--- src/rtl/cnn_pkg.sv ---
// ============================================================================
// Module   : cnn_pkg
// Brief    : Shared pixel type and default geometry for the CNN layer blocks.
// Revision : 1.0
// ============================================================================
`default_nettype none

package cnn_pkg;

    localparam int DW    = 16;
    localparam int CH    = 4;
    localparam int DEPTH = 16;

    typedef logic signed [DW-1:0] pixel_t;

endpackage : cnn_pkg

`default_nettype wire

--- src/rtl/bridge_fifo_mem.sv ---
// ============================================================================
// Module   : bridge_fifo_mem
// Brief    : DEPTH x WIDTH storage, one synchronous write port, one async read.
// Revision : 1.0
// ============================================================================
`default_nettype none

module bridge_fifo_mem #(
    parameter int DEPTH = 16,
    parameter int WIDTH = 64,
    parameter int AW    = $clog2(DEPTH)
) (
    input  logic             clk,
    input  logic             i_wr_en,
    input  logic [AW-1:0]    i_wr_addr,
    input  logic [WIDTH-1:0] i_wr_data,
    input  logic [AW-1:0]    i_rd_addr,
    output logic [WIDTH-1:0] o_rd_data
);

    logic [WIDTH-1:0] r_mem [DEPTH];

    // Contents are deliberately not reset; the FIFO's count gates every read.
    always_ff @(posedge clk) begin
        if (i_wr_en) begin
            r_mem[i_wr_addr] <= i_wr_data;
        end
    end

    assign o_rd_data = r_mem[i_rd_addr];

endmodule : bridge_fifo_mem

`default_nettype wire

--- src/rtl/layer_bridge_fifo.sv ---
// ============================================================================
// Module   : layer_bridge_fifo
// Brief    : Multi-channel inter-layer FIFO with FWFT or registered read,
//            back-pressure flags, occupancy count and sticky error flags.
// Revision : 1.0
// ============================================================================
`default_nettype none

module layer_bridge_fifo
    import cnn_pkg::*;
#(
    parameter int DW       = cnn_pkg::DW,
    parameter int CH       = cnn_pkg::CH,
    parameter int DEPTH    = cnn_pkg::DEPTH,
    parameter int AF_LEVEL = 12,
    parameter bit FWFT     = 1'b1
) (
    input  logic                      clk,
    input  logic                      reset,
    input  logic                      wr_en,
    input  logic signed [DW-1:0]      data_in  [0:CH-1],
    output logic                      full,
    output logic                      almost_full,
    input  logic                      rd_en,
    output logic signed [DW-1:0]      data_out [0:CH-1],
    output logic                      empty,
    output logic                      rd_valid,
    output logic [$clog2(DEPTH):0]    count,
    output logic                      overflow,
    output logic                      underflow,
    input  logic                      clear_err
);

    localparam int c_AW    = $clog2(DEPTH);
    localparam int c_CW    = c_AW + 1;
    localparam int c_WIDTH = CH * DW;

    logic [c_AW-1:0]    r_wr_ptr;
    logic [c_AW-1:0]    r_rd_ptr;
    logic [c_CW-1:0]    r_count;
    logic               r_full;
    logic               r_empty;
    logic               r_af;
    logic               r_ovf;
    logic               r_unf;

    logic               w_wr_acc;
    logic               w_rd_acc;
    logic [c_CW-1:0]    w_count_nxt;
    logic [c_WIDTH-1:0] w_wr_data;
    logic [c_WIDTH-1:0] w_rd_data;
    logic signed [DW-1:0] w_rd_pix [0:CH-1];

    // Acceptance uses only registered flags, so a full FIFO never passes through.
    assign w_wr_acc = wr_en & ~r_full;
    assign w_rd_acc = rd_en & ~r_empty;

    always_comb begin
        w_count_nxt = r_count;
        if (w_wr_acc && !w_rd_acc) begin
            w_count_nxt = r_count + c_CW'(1);
        end else if (w_rd_acc && !w_wr_acc) begin
            w_count_nxt = r_count - c_CW'(1);
        end
    end

    always_ff @(posedge clk) begin
        if (reset) begin
            r_wr_ptr <= '0;
            r_rd_ptr <= '0;
            r_count  <= '0;
            r_full   <= 1'b0;
            r_empty  <= 1'b1;
            r_af     <= 1'b0;
            r_ovf    <= 1'b0;
            r_unf    <= 1'b0;
        end else begin
            if (w_wr_acc) begin
                r_wr_ptr <= r_wr_ptr + c_AW'(1);
            end
            if (w_rd_acc) begin
                r_rd_ptr <= r_rd_ptr + c_AW'(1);
            end
            r_count <= w_count_nxt;
            r_full  <= (w_count_nxt == c_CW'(DEPTH));
            r_empty <= (w_count_nxt == '0);
            r_af    <= (w_count_nxt >= c_CW'(AF_LEVEL));
            // A new error in the same cycle as clear_err keeps the flag set.
            if (wr_en && r_full) begin
                r_ovf <= 1'b1;
            end else if (clear_err) begin
                r_ovf <= 1'b0;
            end
            if (rd_en && r_empty) begin
                r_unf <= 1'b1;
            end else if (clear_err) begin
                r_unf <= 1'b0;
            end
        end
    end

    generate
        for (genvar ch = 0; ch < CH; ch++) begin : g_pack
            assign w_wr_data[ch*DW +: DW] = data_in[ch];
            assign w_rd_pix[ch]           = w_rd_data[ch*DW +: DW];
        end
    endgenerate

    bridge_fifo_mem #(
        .DEPTH (DEPTH),
        .WIDTH (c_WIDTH),
        .AW    (c_AW)
    ) u_mem (
        .clk       (clk),
        .i_wr_en   (w_wr_acc),
        .i_wr_addr (r_wr_ptr),
        .i_wr_data (w_wr_data),
        .i_rd_addr (r_rd_ptr),
        .o_rd_data (w_rd_data)
    );

    generate
        if (FWFT) begin : g_fwft
            logic signed [DW-1:0] r_last [0:CH-1];

            // Remembers the head shown before the FIFO drained so data_out holds.
            always_ff @(posedge clk) begin
                for (int i = 0; i < CH; i++) begin
                    if (reset) begin
                        r_last[i] <= '0;
                    end else if (!r_empty) begin
                        r_last[i] <= w_rd_pix[i];
                    end
                end
            end

            for (genvar ch = 0; ch < CH; ch++) begin : g_out
                assign data_out[ch] = r_empty ? r_last[ch] : w_rd_pix[ch];
            end
            assign rd_valid = ~r_empty;
        end else begin : g_reg
            logic signed [DW-1:0] r_dout [0:CH-1];
            logic                 r_rd_valid;

            always_ff @(posedge clk) begin
                if (reset) begin
                    r_rd_valid <= 1'b0;
                end else begin
                    r_rd_valid <= w_rd_acc;
                end
                for (int i = 0; i < CH; i++) begin
                    if (reset) begin
                        r_dout[i] <= '0;
                    end else if (w_rd_acc) begin
                        r_dout[i] <= w_rd_pix[i];
                    end
                end
            end

            for (genvar ch = 0; ch < CH; ch++) begin : g_out
                assign data_out[ch] = r_dout[ch];
            end
            assign rd_valid = r_rd_valid;
        end
    endgenerate

    assign full        = r_full;
    assign almost_full = r_af;
    assign empty       = r_empty;
    assign count       = r_count;
    assign overflow    = r_ovf;
    assign underflow   = r_unf;

endmodule : layer_bridge_fifo

`default_nettype wire

--- config.mk ---
export PLATFORM = asap7
export DESIGN_NAME = layer_bridge_fifo
export DESIGN_NICKNAME = d
export VERILOG_FILES = /design/src/rtl/cnn_pkg.sv /design/src/rtl/bridge_fifo_mem.sv /design/src/rtl/layer_bridge_fifo.sv
export SDC_FILE = /design/constraint.sdc
export NUM_CORES = 1
export LEC_CHECK = 0
export ABC_AREA = 1
export BUFFER_PORTS_ARGS = -buffer_cell BUFx2_ASAP7_75t_R
export CORE_ASPECT_RATIO = 0.5
export CORE_UTILIZATION = 63
export CORNER = TC
export CTS_CLUSTER_DIAMETER = 15
export CTS_CLUSTER_SIZE = 10
export DETAILED_ROUTE_END_ITERATION = 12
export PLACE_DENSITY = 0.82
export SLEW_MARGIN = 25
export SYNTH_ARGS = -nofsm -noshare
export SYNTH_HDL_FRONTEND = slang
export SYNTH_SLANG_ARGS = --single-unit
--- constraint.sdc ---
# times in ps, capacitances in fF
create_clock -name clk -period 353 [get_ports clk]
set_input_delay 70.6 -clock clk [delete_from_list [all_inputs] [get_ports clk]]
set_output_delay 70.6 -clock clk [all_outputs]
set_load 5 [all_outputs]
==> flow_summary.ini <==
[critical_path]
critPathMostFrequentCell = AOI21x1_ASAP7_75t_R
reg2reg_slack_ps = -15
slowest_delay_ps = 74
rr_worst_depth = 12
critical_path.cell_chain = BUFx12f -> BUFx10 -> BUFx12f -> AO21x1 -> AOI21x1 -> OAI21x1 -> AOI21x1 -> NOR2x2 -> AOI21x1 -> BUFx3
critPathKind = flop to output port
critical_path.reg2reg.endpoint = g_fwft.r_last[1][25]$_SDFFCE_PN0P_
crit_slowest_cell = DFFHQNx3_ASAP7_75t_R
worst_setup_path_start_kind = flop
path_max_fanout = 21
critical_path.endpoint_type = output port
critical_path_arrival_ps = 430
required_ps = 282

[run_status]
failing_checks = negative setup slack
status = finished, violations left

[sta]
grt_setup_unrepaired = yes
final.period_utilization_pct = 142
worst_setup_slack_after_layout_ps = -148
finalSetupTns_ps = -8811
report.final.setup_viol = 66
timing_worst_slew_pin_value_ps = 206
worst_clock_skew_ps = 13.6
finalCriticalPeriod_ps = 501
final_hold_viol_count = 0
number_of_slew_limit_violations_in_the_final_report = 0
max_clock_freq_mhz = 2000
slew_limit_headroom_pct = 35.6

[floorplan]
die_area_um2 = 1370
num_io_pins = 144
fp-row-count = 90
die-width_um = 51.3
die_span_in_y_um = 26.6
core-area_um2 = 1200
start_util_pct = 64.0

[synthesis]
synth-warning-count = 1
syn_nets = 5626
flip_flop_and_latch_count_after_synthesis = 1110
synth_top_area_share_pct = 42.3
yosysUniqueCellTypes = 35
post_synth_inst_count = 5557
synthDominantAreaCellType = DFFHQNx1_ASAP7_75t_R
synth_seq_area_share_pct = 42.3
mappedNetlistArea_um2 = 766
avgSynthCellArea_um2 = 0.138
yosys-top-cells-area = DFFHQNx1_ASAP7_75t_R, AO21x1_ASAP7_75t_R, NOR2x1_ASAP7_75t_R

[layout]
antennaDiodeCount = 0
multiInputGateArea_um2 = 379
drive_gt1_share_pct = 18.2
final-instance-count-excl-fill = 5919
layout_commonest_cell = AO21x1_ASAP7_75t_R
layout_area_overhead_pct = 8.46
postLayoutCoreUtil_pct = 69.4
layout.cells.most_common_list = AO21x1_ASAP7_75t_R, DFFHQNx1_ASAP7_75t_R, NOR2x1_ASAP7_75t_R, AOI21x1_ASAP7_75t_R, OAI21x1_ASAP7_75t_R
seqCellArea_um2 = 324
num-nets-final = 5722
num-fill-cells = 5233

[pwr]
power.switching_fraction_pct = 29.3
cellLeakagePower_nw = 836
seq_power_share_pct = 36.5
combinational_share_of_power_pct = 29.4
clockPowerShare_pct = 34.1
power.net_switching_w = 0.00434
power.ir.vdd_worst_mv = 8.15
p_per_area_nw_per_um2 = 17800
p_int_w = 0.0105

[clocking]
cts.clk_slew.worst_paths_ps = 12
clock_latency_ps = 105
cts_inserted_buffers = 120
max-clock-path-buffers = 3
cts_htree_levels = 3
clock_tree.root_cell = BUFx16f_ASAP7_75t_R
cts.sinks = 1110
tritoncts_clock_tree = done

[detailed_routing]
m3_wirelength_um = 8080
routed_wl_um = 16900
detail_route.drc_violations = 0
avgRoutedWirePerCell_um = 2.85
routedLengthm2_um = 6010
detail_route.iter0.violations = 1340
wl_m4_um = 2360
dr.pass1.iters = 5
vias_per_cell = 8.63
postRouteAntennaNets = 0
route.vias.total = 51100

[place]
place.gp.congestion = 0.570
preCtsSetupSlack_ps = -33.5
place.detailed.instances = 5703
hpwl_um = 10500
io_buffer_count = 143

[worst_hold_path]
hp-start = data_in[53]
holdPathEnd = u_mem.r_mem[1][5]$_DFFE_PP_
hold_depth = 2
timing.hold.worst.class = primary input to flop

[global_route]
global_route.usage.total_pct = 14.6
via_count_of_the_first_global_routing_pass = 46900
grt_pass1_wl_um = 25700
gr-total-overflow = 0
maximum_number_of_pins_on_one_net_before_global_route_repair = 53

[job]
cap_viol_max_count = 0
## flip-flops by register name (all words and copies together), names as in the netlist, named ones only
register / cells
r_wr_ptr: 4
u_mem.r_mem: 1024
r_rd_ptr: 4
overflow: 1
count: 5
empty: 1
g_fwft.r_last: 64
almost_full: 1
full: 1
underflow: 1
## synth_stat cells
master / number
BUFx2_ASAP7_75t_R: 214
OA21x2_ASAP7_75t_R: 2
BUFx10_ASAP7_75t_R: 1
XOR2x2_ASAP7_75t_R: 1
BUFx4f_ASAP7_75t_R: 25
BUFx5_ASAP7_75t_R: 10
INVx1_ASAP7_75t_R: 18
BUFx3_ASAP7_75t_R: 134
NOR2x1_ASAP7_75t_R: 1104
OR4x1_ASAP7_75t_R: 1
NAND2x2_ASAP7_75t_R: 3
DFFHQNx1_ASAP7_75t_R: 1110
AO21x1_ASAP7_75t_R: 1304
BUFx6f_ASAP7_75t_R: 75
INVx4_ASAP7_75t_R: 1
AND3x1_ASAP7_75t_R: 5
AOI21x1_ASAP7_75t_R: 647
OAI21x1_ASAP7_75t_R: 326
AND2x4_ASAP7_75t_R: 5
INVx3_ASAP7_75t_R: 2
AOI211x1_ASAP7_75t_R: 64
OR3x1_ASAP7_75t_R: 65
INVx5_ASAP7_75t_R: 1
AND2x2_ASAP7_75t_R: 137
NAND2x1_ASAP7_75t_R: 16
BUFx4_ASAP7_75t_R: 7
AND3x2_ASAP7_75t_R: 4
NOR2x2_ASAP7_75t_R: 10
AND3x4_ASAP7_75t_R: 4
BUFx12f_ASAP7_75t_R: 72
NOR3x1_ASAP7_75t_R: 1
NAND3x1_ASAP7_75t_R: 5
AO21x2_ASAP7_75t_R: 176
OAI22x1_ASAP7_75t_R: 1
INVx2_ASAP7_75t_R: 6
## timing repair
action	4_1_cts	5_1_grt
hold buffers	1	0
setup endpoints to repair	65	66
endpoints found under the hold margin	1	0
pin swaps	25	30
setup buffers	13	27
gates resized for setup	103	52
gates cloned	7	6
## cell type report
class / count / share of cell area (%)
Clock buffer: 159 / 6.71
Clock inverter: 3 / 0.151
Inverter: 28 / 0.249
Multi-Input combinational cell: 3881 / 45.6
Sequential cell: 1110 / 39.0
Tap cell: 226 / 0.794
Timing Repair Buffer: 511 / 7.43
Timing Repair inverter: 1 / 0.0421
## how the worst max path moves through the flow
stage	startpoint	end	slack, ps
2_1_floorplan	flop	data_out[10]	30
6_report	flop	data_out[34]	-148
3_5_place_dp	flop	data_out[61]	-33
3_3_place_gp	flop	data_out[61]	-33
5_1_grt	flop	data_out[56]	-157
4_1_cts	flop	data_out[40]	-143
## power by group through the flow
stage	Combinational (W)	Clock (W)	Sequential, W
finish	0.00435	0.00506	0.00541
floorplan	0.00340	0	0.00544
global route	0.00452	0.00518	0.00544
global placement	0.00399	0	0.00548
CTS	0.00423	0.00504	0.00541
detailed placement	0.00404	0	0.00550
## metal layers
layer / track usage, % / share of wire [%]
M4: 3.50 / 14
M5: 2.43 / 2.5
M6: 0 / 0.0059
M2: 35.9 / 36
M7: 0 / 0
M3: 29.5 / 48
## metrics by stage
| stage | hold slack, ps | area, um^2 | power, W |
|---|---|---|---|
| 2_1_floorplan | 60.6 | 766 | 0.00885 |
| 3_3_place_gp | 61.9 | 760 | 0.00947 |
| 3_5_place_dp | 63.4 | 760 | 0.00954 |
| 4_1_cts | 0.174 | 824 | 0.0147 |
| 5_1_grt | 4.15 | 830 | 0.0151 |
| 6_report | 10.7 | 830 | 0.0148 |
## critical path: cells and delay by family, from the launching register on
kind,cells,cell delay (ps)
buf+inv,4,119
flops,1,74
compound gates,5,91
simple gates,1,24
## logic make-up (layout without fill, tap and decap cells)
family / count (synthesis) / after routing / synth area share [%]
flops: 1110 / 1110 / 42.3
xor+xnor: 1 / 1 / 0.0209
compound gates: 2520 / 2520 / 33.6
buf+inv: 566 / 702 / 8.31
simple gates: 1360 / 1360 / 15.8
Power figures use the tool's default switching activity.
